`src/rtl/fetch_queue.sv`:
```
`default_nettype none
// +----------------------------------------------------------------------+
// | Module   : fetch_queue                                               |
// | Purpose  : Instruction prefetch queue with 1-cycle memory and        |
// |            branch redirect flush.                                    |
// | Revision : 1.0 - initial release                                     |
// +----------------------------------------------------------------------+
module fetch_queue #(
  parameter int                DATA_W   = 16,
  parameter int                ADDR_W   = 16,
  parameter int                DEPTH    = 4,
  parameter logic [ADDR_W-1:0] RESET_PC = '0
) (
  input  logic              clk,
  input  logic              rst,
  output logic              iReq,
  output logic [ADDR_W-1:0] iAddr,
  input  logic [DATA_W-1:0] dIn,
  input  logic              brTaken,
  input  logic [ADDR_W-1:0] brTarget,
  output logic              fValid,
  output logic [DATA_W-1:0] fInst,
  output logic [ADDR_W-1:0] fPc,
  input  logic              fReady
);

  localparam int                c_PTR_W = $clog2(DEPTH);
  localparam int                c_CNT_W = c_PTR_W + 1;
  localparam logic [c_CNT_W-1:0] c_FULL  = c_CNT_W'(DEPTH);
  localparam logic [c_CNT_W:0]   c_DEPTH = (c_CNT_W + 1)'(DEPTH);

  logic [ADDR_W-1:0]  r_pc;
  logic [c_CNT_W-1:0] r_count;
  logic [c_PTR_W-1:0] r_rdPtr;
  logic [c_PTR_W-1:0] r_wrPtr;
  logic               r_inflight;
  logic [ADDR_W-1:0]  r_inflightAddr;
  logic [ADDR_W-1:0]  r_addrMem [DEPTH];
  logic [DATA_W-1:0]  r_instMem [DEPTH];

  logic [c_CNT_W:0]   w_occupied;
  logic               w_req;
  logic               w_push;
  logic               w_pop;

  // Outstanding request reserves a slot so its response can never overflow.
  assign w_occupied = {1'b0, r_count} + {{c_CNT_W{1'b0}}, r_inflight};
  assign w_req      = !rst && !brTaken && (w_occupied < c_DEPTH);
  assign w_push     = r_inflight && !brTaken;
  assign w_pop      = fValid && fReady;

  assign iReq   = w_req;
  assign iAddr  = r_pc;
  assign fValid = !rst && (r_count != '0);
  assign fInst  = r_instMem[r_rdPtr];
  assign fPc    = r_addrMem[r_rdPtr];

  always_ff @(posedge clk) begin
    if (rst) begin
      r_pc       <= RESET_PC;
      r_count    <= '0;
      r_rdPtr    <= '0;
      r_wrPtr    <= '0;
      r_inflight <= 1'b0;
    end else if (brTaken) begin
      r_pc       <= brTarget;
      r_count    <= '0;
      r_rdPtr    <= '0;
      r_wrPtr    <= '0;
      r_inflight <= 1'b0;
    end else begin
      r_inflight <= w_req;
      if (w_req) begin
        r_pc           <= r_pc + 1'b1;
        r_inflightAddr <= r_pc;
      end
      if (w_push) begin
        r_addrMem[r_wrPtr] <= r_inflightAddr;
        r_instMem[r_wrPtr] <= dIn;
        r_wrPtr            <= r_wrPtr + 1'b1;
      end
      if (w_pop) begin
        r_rdPtr <= r_rdPtr + 1'b1;
      end
      if (w_push && !w_pop) begin
        r_count <= r_count + 1'b1;
      end else if (w_pop && !w_push) begin
        r_count <= r_count - 1'b1;
      end
    end
  end

  always_ff @(posedge clk) begin
    if (!rst && !brTaken) begin
      assert (!(w_push && !w_pop && r_count == c_FULL));
    end
  end

endmodule
`default_nettype wire
```
`config.mk`:
```
export PLATFORM = ihp-sg13g2
export DESIGN_NAME = fetch_queue
export DESIGN_NICKNAME = d
export VERILOG_FILES = /design/src/rtl/fetch_queue.sv
export SDC_FILE = /design/constraint.sdc
export NUM_CORES = 1
export LEC_CHECK = 0
export BUFFER_PORTS_ARGS = -buffer_cell sg13g2_buf_2
export CAP_MARGIN = 20
export CORE_MARGIN = 20
export CORE_UTILIZATION = 45
export CTS_CLUSTER_SIZE = 7
export DETAILED_ROUTE_END_ITERATION = 7
export PLACE_DENSITY = 0.66
export SYNTH_ARGS = -nofsm -noshare
export SYNTH_HDL_FRONTEND = slang
export SYNTH_SLANG_ARGS = --single-unit
```
`constraint.sdc`:
```
create_clock -name clk -period 2.15 [get_ports clk]
set_input_delay 0.215 -clock clk [delete_from_list [all_inputs] [get_ports clk]]
set_output_delay 0.215 -clock clk [all_outputs]
set_load 0.005 [all_outputs]
```
`ihp-sg13g2_excerpts/config.mk`:
```
# From ihp-sg13g2/config.mk (excerpt)
# The design's config.mk overrides what is set with ?=.
export DONT_USE_CELLS += \
sg13g2_lgcp_1 \
sg13g2_sighold \
sg13g2_slgcp_1 \
sg13g2_dfrbp_2
export MIN_ROUTING_LAYER    ?= Metal2
export MAX_ROUTING_LAYER    ?= Metal5
```
`ihp-sg13g2_excerpts/tech.lef`:
```
# From ihp-sg13g2/lef/sg13g2_tech.lef (excerpt)
LAYER Metal2
  TYPE ROUTING ;
  DIRECTION VERTICAL ;
  PITCH 0.48 ;
  WIDTH 0.20 ;
END Metal2
LAYER Metal3
  TYPE ROUTING ;
  DIRECTION HORIZONTAL ;
  PITCH 0.42 ;
  WIDTH 0.20 ;
END Metal3
LAYER Metal4
  TYPE ROUTING ;
  DIRECTION VERTICAL ;
  PITCH 0.48 ;
  WIDTH 0.20 ;
END Metal4
LAYER Metal5
  TYPE ROUTING ;
  DIRECTION HORIZONTAL ;
  PITCH 0.42 ;
  WIDTH 0.20 ;
END Metal5
# From ihp-sg13g2/lef/sg13g2_stdcell.lef (excerpt)
SITE CoreSite
  CLASS CORE ;
  SIZE 0.48 BY 3.78 ;
END CoreSite
```
`ihp-sg13g2_excerpts/setRC.tcl`:
```
# From ihp-sg13g2/setRC.tcl (excerpt)
# kohm/um and pF/um, for estimates until the routed wires are extracted.
set_layer_rc -layer Metal2 -resistance 2.53519E-03 -capacitance 1.69121E-04
set_layer_rc -layer Metal3 -resistance 1.54329E-03 -capacitance 1.82832E-04
set_layer_rc -layer Metal4 -resistance 6.31424E-04 -capacitance 1.66454E-04
set_layer_rc -layer Metal5 -resistance 6.84051E-04 -capacitance 8.57431E-05
set_wire_rc -signal -resistance 2.07259E-03 -capacitance 1.73072E-04
set_wire_rc -clock -resistance 2.48603E-03 -capacitance 1.44812E-04
```
`ihp-sg13g2_excerpts/cells.lib`:
```
/* Parts of the Liberty data used for synthesis and timing (excerpt, values as in the source).
   Cells: for some kinds of gate, the type with the most instances after synthesis of the first run.
   It also covers part of the worst setup path after layout of the first run. Delay tables are given
   for some arcs of that path. Further tables are examples, with their first few index points only.
   Other cells, attributes and tables are omitted. */
/* ihp-sg13g2/lib/sg13g2_stdcell_typ_1p20V_25C.lib */
library (sg13g2_stdcell_typ_1p20V_25C) {
  delay_model : table_lookup;
  capacitive_load_unit (1,pf);
  leakage_power_unit : "1pW";
  time_unit : "1ns";
  voltage_unit : "1V";
  nom_temperature : 25;
  nom_voltage : 1.2;
  operating_conditions (sg13g2_stdcell_typ_1p20V_25C) {
    process : 1;
    temperature : 25;
    voltage : 1.2;
  }
  lu_table_template (TIMING_DELAY_7x7ds1) {
    variable_1 : input_net_transition;
    variable_2 : total_output_net_capacitance;
  }
  power_lut_template (passive_POWER_7x1ds1) {
    variable_1 : input_transition_time;
  }
  cell (sg13g2_buf_1) {
    area : 7.2576;
    cell_leakage_power : 110.317;
    pin (X) {
      direction : "output";
      function : "A";
    }
    pin (A) {
      direction : "input";
      capacitance : 0.00226339;
    }
  }
  cell (sg13g2_buf_2) {
    area : 9.072;
    pin (X) {
      direction : "output";
      function : "A";
      timing () {
        related_pin : "A";
        timing_sense : positive_unate;
        timing_type : combinational;
        cell_rise (TIMING_DELAY_7x7ds1) {
          index_1 ("0.0186, 0.0966, 0.174, 0.3294, 0.6408, 1.263, 2.5074");
          index_2 ("0.001, 0.0468, 0.078, 0.1296, 0.216, 0.36, 0.6");
          values ( \
            "0.0560683, 0.126202, 0.169967, 0.241918, 0.362315, 0.562233, 0.895548", \
            "0.0935084, 0.164723, 0.20844, 0.280341, 0.400506, 0.601202, 0.934418", \
            "0.117733, 0.190429, 0.234213, 0.306203, 0.42641, 0.626761, 0.960431", \
            "0.152792, 0.229717, 0.272788, 0.344359, 0.46425, 0.664215, 0.997503", \
            "0.200937, 0.287749, 0.330368, 0.401223, 0.520785, 0.719891, 1.05289", \
            "0.26609, 0.368462, 0.411913, 0.48229, 0.601108, 0.800279, 1.13212", \
            "0.354724, 0.48041, 0.528316, 0.600564, 0.719995, 0.917843, 1.24889" \
          );
        }
      }
    }
    pin (A) {
      direction : "input";
      capacitance : 0.00261926;
    }
  }
  cell (sg13g2_dfrbpq_1) {
    area : 48.9888;
    cell_leakage_power : 510.516;
    pin (Q) {
      direction : "output";
      function : "IQ";
      timing () {
        related_pin : "CLK";
        timing_sense : non_unate;
        timing_type : rising_edge;
        cell_rise (TIMING_DELAY_7x7ds1) {
          index_1 ("0.0186, 0.0966, 0.174, 0.3294, 0.6408, 1.263, 2.5074");
          index_2 ("0.001, 0.0234, 0.039, 0.0648, 0.108, 0.18, 0.3");
          values ( \
            "0.156312, 0.221556, 0.264872, 0.336742, 0.456284, 0.655461, 0.98727", \
            "0.193883, 0.259702, 0.303134, 0.374646, 0.494267, 0.693571, 1.02603", \
            "0.219552, 0.28525, 0.328671, 0.400172, 0.519756, 0.718981, 1.05283", \
            "0.258003, 0.323679, 0.367198, 0.438686, 0.558207, 0.75734, 1.0894", \
            "0.313349, 0.378983, 0.422406, 0.494019, 0.613563, 0.812697, 1.14462", \
            "0.389671, 0.455303, 0.498808, 0.570266, 0.689911, 0.889149, 1.22102", \
            "0.492522, 0.55849, 0.601935, 0.673454, 0.793027, 0.992345, 1.32417" \
          );
        }
      }
    }
    pin (CLK) {
      direction : "input";
      capacitance : 0.00276968;
      internal_power () {
        rise_power (passive_POWER_7x1ds1) {
          index_1 ("0.0186, 0.0966");
          values ( \
            "0.0110468, 0.0106605" \
          );
        }
      }
    }
    pin (D) {
      direction : "input";
      capacitance : 0.00141962;
    }
    pin (RESET_B) {
      direction : "input";
      capacitance : 0.00508666;
    }
    ff (IQ,IQN) {
      clear : "RESET_B'";
      clocked_on : "CLK";
      next_state : "D";
    }
  }
  cell (sg13g2_mux2_1) {
    area : 18.144;
    cell_leakage_power : 246.339;
    pin (X) {
      direction : "output";
      function : "(!S*A0)+(S*A1)";
    }
    pin (A0) {
      direction : "input";
      capacitance : 0.00278055;
    }
    pin (A1) {
      direction : "input";
      capacitance : 0.00288461;
    }
    pin (S) {
      direction : "input";
      capacitance : 0.00505031;
    }
  }
  cell (sg13g2_nor2_1) {
    area : 7.2576;
    cell_leakage_power : 82.9235;
    pin (Y) {
      direction : "output";
      function : "!(A+B)";
    }
    pin (A) {
      direction : "input";
      capacitance : 0.00304068;
    }
    pin (B) {
      direction : "input";
      capacitance : 0.00291906;
    }
  }
}
```
# Cells and area after synthesis of the first run, for the excerpt's cell types
# synth_cells_by_type
cell,n,total_area_um2
dfrbpq_1,170,8328.1
mux2_1,145,2630.9
buf_1,21,152.4
nor2_1,18,130.6
buf_2,17,154.2
types not in the excerpt (29),167,2688.8
all cells,538,14085.1

# Slew, load and delay along the final worst setup path of the first run
# With extracted wires. A load is pins plus wire; the timer also models wire resistance, so a delay can differ from the table's value at that load.
# layout_launch
path_type,reg-to-output
launch_clock_arrival_ns,0.3591
# layout_path_arcs
cell,arc,edge_in_out,input_wire_delay_ns,input_slew_ns,load_pF,arc_delay_ns
dfrbpq_1,CLK to Q,rise to rise,0.0000,0.0240,0.0508,0.2996
buf_1,A to X,rise to rise,0.0011,0.2106,0.0628,0.2876
buf_2,A to X,rise to rise,0.0012,0.2601,0.1032,0.2889
mux4_1,S0 to X,rise to fall,0.0014,0.2162,0.0066,0.2899
buf_2,A to X,fall to fall,0.0001,0.0504,0.0094,0.0872
# layout_path_end
t_arrival_ns,1.6160
required_ns,1.9350
setup_slack_ns,0.3190

==> results of run 1 <==
critical path, cell delays in order, from the launching register on:
cell	delay, ns
dfrbpq_1	0.30
buf_1	0.29
buf_2	0.29
mux4_1	0.29
buf_2	0.09
how the worst min path moves through the flow:
stage / end / depth (start not counted)
floorplan: register / 2
global placement: r_instMem[0][7]$_DFFE_PP_ / 1
detailed placement: r_instMem[2][12]$_DFFE_PP_ / 1
CTS: r_instMem[1][11]$_DFFE_PP_ / 2
global route: r_instMem[0][10]$_DFFE_PP_ / 2
finish: iAddr[5]$_SDFFE_PP0P_ / 2
state kept, by name, summed over array words and instances, names as in the netlist, named ones only:
| name | count |
|---|---|
| r_inflightAddr | 16 |
| r_wrPtr | 2 |
| r_addrMem | 64 |
| r_rdPtr | 2 |
| r_count | 3 |
| r_instMem | 64 |
| r_inflight | 1 |
| iAddr | 16 |
kinds of logic (layout without fill, tap and decap cells):
kind of cell	after synthesis	in the layout
AND/OR/NAND/NOR	100	100
AO/OA/AOI/OAI	24	24
flip-flops	170	170
multiplexers	180	180
XOR/XNOR	12	12
other	1	170
buffers and inverters	51	204
layout make-up:
type                            count  area [um2]
Clock inverter                     10        54.4
Tie cell                          170        1230
Inverter                            8        43.5
Clock buffer                       49        1500
Fill cell                        1555       13000
Multi-Input combinational cell    316        5290
Sequential cell                   170        8330
Timing Repair Buffer              137        1230
per-layer routing:
layer | wire, um | part of all wire, %
Metal5 | 0 | 0
Metal4 | 535 | 2.2
Metal3 | 11100 | 46
Metal2 | 12400 | 52
Yosys cell counts:
cell type and instances:
nor3_1 13, inv_1 8, dfrbpq_1 170, tiehi 1, xor2_1 1, nand2b_1 8, a21o_1 3, and4_1 3
or4_1 2, nand3b_1 3, a21oi_1 9, mux2_2 3, nor2_2 1, nor4_1 11, nor2_1 18, and2_1 1
or2_1 4, nor3_2 1, or3_1 2, buf_4 1, nand4_1 7, nand3_1 11, mux2_1 145, o21ai_1 9
nand2_1 7, nor2b_1 4, buf_8 4, nor4_2 1, buf_2 17, xnor2_1 11, buf_1 21, a22oi_1 3
and3_1 3, mux4_1 32
through the flow:
step | utilization, % | worst slack [ns]
floorplan | - | 0.931
global placement | 52.1 | 0.544
detailed placement | 52.1 | 0.489
CTS | 57.1 | 0.265
global route | 57.6 | 0.223
finish | 57.6 | 0.319
report_power, final:
| group | switching (mW) | total (mW) | internal [mW] |
|---|---|---|---|
| clock | 1.01 | 3.23 | 2.22 |
| combinational | 0.203 | 0.556 | 0.352 |
| sequential | 0.133 | 4.76 | 4.62 |
layout by cell type (no fill, tap or decap), drive strengths merged:
cell,instances
a21o,3
xnor2,11
nand3,11
nor4,12
tiehi,170
nand4,7
or4,2
dlygate4sd3,8
a21oi,9
or2,4
or3,2
a22oi,3
nand2b,8
nor3,14
nand2,7
and4,3
nand3b,3
nor2,19
dfrbpq,170
and2,1
o21ai,9
inv,18
xor2,1
nor2b,4
and3,3
mux4,32
buf,178
mux2,148
repair_timing:
action / 4_1_cts / 5_1_grt
hold endpoints to repair: 0 / 16
hold buffers: 0 / 8
setup buffers: 0 / 0
resized for setup: 0 / 0
==> run summary, run 1 <==
post-placement cell area - 0.0160 mm2
largest net degree at the start of global routing - 17
Worst Setup EP - fPc[7]
kind of critical path - reg -> out
Simple-Gate Fraction of Synth Area - 6.90%
max-fanout violation count - 1
Skew-Pair Late Insertion Delay - 0.38 ns
headroom to the max-slew limit - 82.7%
final non-filler cell total - 860
FF+latch count, synth - 170
Die Width - 217 um
mux share of post-synthesis cell area - 27.8%
Arr. time, crit path - 1.62 ns
total congestion overflow - 0
setup TNS - 0 ns
drt total wl - 24,000 um
antenna viol nets, final - 0
Worst Min Path Start - brTarget[5]
Metal2 Usage GRT - 16.5%
leading area contributor after synthesis - dfrbpq_1
standby leakage power - 929 nW
H-Tree Level Count - 5
GR Util Metal3 - 11.4%
Metal4 usage - 0.364%
placed insts - 793
Ports - 86
Post-Synthesis Cells - 538
share of cells above drive strength 1 - 16.6%
Die Span Y - 217 um
Final Skew - 0.0217 ns
Startpoint Class - register
# Taps - 0
routability cong. - 0.558
RSZ-0062 raised after global routing - false
Critical Path RT - 1.93 ns
Power Density - 483 mW/mm2
failing checks - fanout limit
DR iter-0 viols - 157
FF-to-FF End - iAddr[12]$_SDFFE_PP0P_
Starting Density - 45.9%
Syn Std Cell Area - 0.0141 mm2
Slew @ Worst Pin - 0.433 ns
final setup fails - 0
R2R cell count - 4
fmax - 0.546 GHz
Distinct cells, synth - 34
CTS root buffer - buf_8
Compound-Gate Fraction of Synth Area - 1.66%
XOR/XNOR Fraction of Synth Area - 1.24%
Seq/Total Area, Yosys - 59.1%
VDD IR-drop max - 3.18 mV
vias in the first global route - 5,405
Die Area - 0.0471 mm2
CTS tree - done
reg-to-reg slack, setup - 0.73 ns
via density per instance - 5.64
gr usage total - 6.93%
CP max FO - 8
yosys warns - 1
initial antenna violation count - 0
Reg clk slew, reported paths - 0.03 ns
Via Count - 4,850
Fin Hold WS - 0.0389 ns
cell area after layout - 0.0177 mm2
final hold viol count - 0
Hold WC Path Type - in -> reg
Num CTS Buffers - 49
DRC - 0
Tmin final - 1.83 ns
Tcrit/Tclk final - 85.2%
DRT Pass-1 Iters - 4
clk sink count - 170
max-cap violations - 0
first-pass GRT wire length - 37,700 um
Slew Viols, Final - 0
main combinational cell family by area after synthesis - multiplexers
status - finished with violations
top-area cell type share of the netlist area - 59.1%
synth-to-layout area growth - 25.5%
row cnt - 46
Mapped Avg Cell Area - 26.2 um2
CP Capture Type - output pin
total power - 8.54 mW
port bufs - 85
nets@finish - 888
Routed wire per std cell - 27.9 um
synth top area cells - dfrbpq_1 59%, mux2_1 19%, mux4_1 8.7%, xnor2_1 1.1%, buf_2 1.1%
Longest Clk Path Bufs - 3
RR Startpoint - iAddr[3]$_SDFFE_PP0P_
core area - 0.0307 mm2
gr busiest metal - Metal2
hpwl dp - 18,100 um
Diodes inserted - 0
Power figures use the tool's default switching activity.
==> run 2: changes to the inputs <==
--- a/config.mk
+++ b/config.mk
@@ -7,11 +7,13 @@
 export LEC_CHECK = 0
 export BUFFER_PORTS_ARGS = -buffer_cell sg13g2_buf_2
 export CAP_MARGIN = 20
+export CELL_PAD_IN_SITES_DETAIL_PLACEMENT = 0
+export CELL_PAD_IN_SITES_GLOBAL_PLACEMENT = 1
 export CORE_MARGIN = 20
 export CORE_UTILIZATION = 45
 export CTS_CLUSTER_SIZE = 7
 export DETAILED_ROUTE_END_ITERATION = 7
-export PLACE_DENSITY = 0.66
+export PLACE_DENSITY_LB_ADDON = 0.1
 export SYNTH_ARGS = -nofsm -noshare
 export SYNTH_HDL_FRONTEND = slang
 export SYNTH_SLANG_ARGS = --single-unit
==> run 2 against run 1 <==
Effect of this change: the run still ends with fanout limit unresolved; combinational power about the same; global-route usage increased by 0.20 points; largest power group unchanged; clock-buffer cell count did not move; critical path depth stayed put; register-to-register slack hardly changed; first-iteration DRC count grew 5.1%; sequential share of layout area up 0.32 points.
==> run summary, run 2 (synthesized netlist as in run 1, its figures left out) <==
first-pass GRT wire length - 38,700 um (+2.8%)
Slowest-stage cell, CP - nor3_1
Ports - 86 (unchanged)
CTS root buffer - buf_8
CP Capture Type - output pin
postcts setup bufs - 0 (unchanged)
failing checks - fanout limit
total power - 8.54 mW (about the same)
Tcrit/Tclk final - 81.4% (-3.8 points)
max-fanout violation count - 1 (unchanged)
headroom to the max-slew limit - 77.4% (-5.4 points)
Diodes inserted - 0 (unchanged)
CTS tree - done
crit path launch - r_inflight$_SDFF_PP0_
# hold bufs at CTS - 0 (unchanged)
WL Metal2 - 13,400 um (+8.4%)
final design utilization - 57.2% (-0.38 points)
Tmin final - 1.75 ns (-0.0814 ns)
Worst Path Buf+Inv - 2 (-1)
Startpoint Class - register
setup TNS - 0 ns (unchanged)
CP max FO - 8 (unchanged)
H-Tree Level Count - 5 (unchanged)
Worst path depth - 4 (unchanged)
pre-CTS setup slack - 0.427 ns (-0.0622 ns)
Top delay family on crit path - simple AND/OR/NAND/NOR gates
fmax - 0.572 GHz (+4.7%)
RSZ-0062 raised after global routing - false
vias in the first global route - 5,405 (unchanged)
Routed wire per std cell - 29.2 um (+4.4%)
most frequent cells in the layout - 170 x dfrbpq_1, 170 x tiehi, 145 x mux2_1, 90 x buf_2, 34 x buf_8
Longest Clk Path Bufs - 3 (unchanged)
crit-path cells - and3_1, nor3_1, buf_1, buf_2
final hold viol count - 0 (unchanged)
Hold WC Path Type - in -> reg
Slew @ Worst Pin - 0.567 ns (+0.134 ns)
RR Startpoint - iAddr[6]$_SDFFE_PP0P_
Power Density - 486 mW/mm2 (+0.70%)
nets@finish - 877 (-1.2%)
Critical Path RT - 1.93 ns (about the same)
Worst Min Path Start - brTarget[5]
max-cap violations - 0 (unchanged)
WL Metal3 - 11,100 um (-0.11%)
core area - 0.0307 mm2 (unchanged)
status - finished with violations
DRC - 0 (unchanged)
gr usage total - 7.13% (+0.20 points)
hpwl dp - 18,500 um (+2.3%)
DRT Pass-1 Iters - 4 (unchanged)
Via Count - 4,832 (-0.37%)
final setup fails - 0 (unchanged)
slowest stage delay, CP - 0.31 ns (about the same)
drt total wl - 24,700 um (+3.1%)
Hold Path Stages - 2 (unchanged)
row cnt - 46 (unchanged)
initial antenna violation count - 0 (unchanged)
largest net degree at the start of global routing - 17 (unchanged)
via density per instance - 5.69 (+0.92%)
synth-to-layout area growth - 24.7%
R2R cell count - 4 (unchanged)
CTS resizes - 0 (unchanged)
clk sink count - 170 (unchanged)
Worst Slack Setup Final - 0.400 ns (+0.0814 ns)
# Taps - 0 (unchanged)
Skew-Pair Late Insertion Delay - 0.37 ns (about the same)
Die Span Y - 217 um (unchanged)
kind of critical path - reg -> out
routability cong. - 0.535 (-4.1%)
Arr. time, crit path - 1.53 ns (-0.09 ns)
largest registers - r_addrMem: 64 flops, r_instMem: 64 flops
VDD IR-drop max - 4.09 mV (+29%)
standby leakage power - 942 nW (+1.3%)
Die Width - 217 um (unchanged)
Fin Hold WS - 0.0340 ns (-0.00488 ns)
Starting Density - 45.9% (unchanged)
WL Metal4 - 241 um (-55%)
port bufs - 85 (unchanged)
Final Skew - 0.00577 ns (-0.0159 ns)
Die Area - 0.0471 mm2 (unchanged)
total congestion overflow - 0 (unchanged)
antenna viol nets, final - 0 (unchanged)
Reg clk slew, reported paths - 0.03 ns (about the same)
share of cells above drive strength 1 - 17.4% (+0.80 points)
Slew Viols, Final - 0 (unchanged)
DR iter-0 viols - 165 (+5.1%)
Num CTS Buffers - 49 (unchanged)
[run 2: where the power goes]
group	switching, mW	internal (mW)
registers	0.129	4.62
logic	0.209	0.345
clock network	1.02	2.22
[run 2: routing by layer]
| metal | vias up | share of wire, % | GRT usage, % |
|---|---|---|---|
| Metal1 | 2590 | - | - |
| Metal2 | 2190 | 54 | 17.6 |
| Metal3 | 52 | 45 | 11.6 |
| Metal4 | 0 | 0.97 | 0.0280 |
| Metal5 | - | 0 | 0 |
[run 2: path summary, 6_finish.rpt]
check | endpoint | slack (ns)
max | iReq | 0.40
min | iAddr[5]$_SDFFE_PP0P_ | 0.03
max reg2reg | iAddr[12]$_SDFFE_PP0P_ | 0.72
min reg2reg | r_instMem[2][10]$_DFFE_PP_ | 0.32
[run 2: layout make-up]
| type | instances | area [um2] |
|---|---|---|
| repair buffers | 126 | 1110 |
| clock inverters | 10 | 54.4 |
| clock buffers | 49 | 1500 |
| flip-flops and latches | 170 | 8330 |
| fillers | 1552 | 13200 |
| multi-input cells | 316 | 5290 |
| tie cells | 170 | 1230 |
| inverters | 8 | 43.5 |
[run 2: through the flow]
step                instances  instance area, um2
global route              849               17600
CTS                       849               17600
finish                    849               17600
detailed placement        790               16000
floorplan                 707               15300
global placement          790               16000
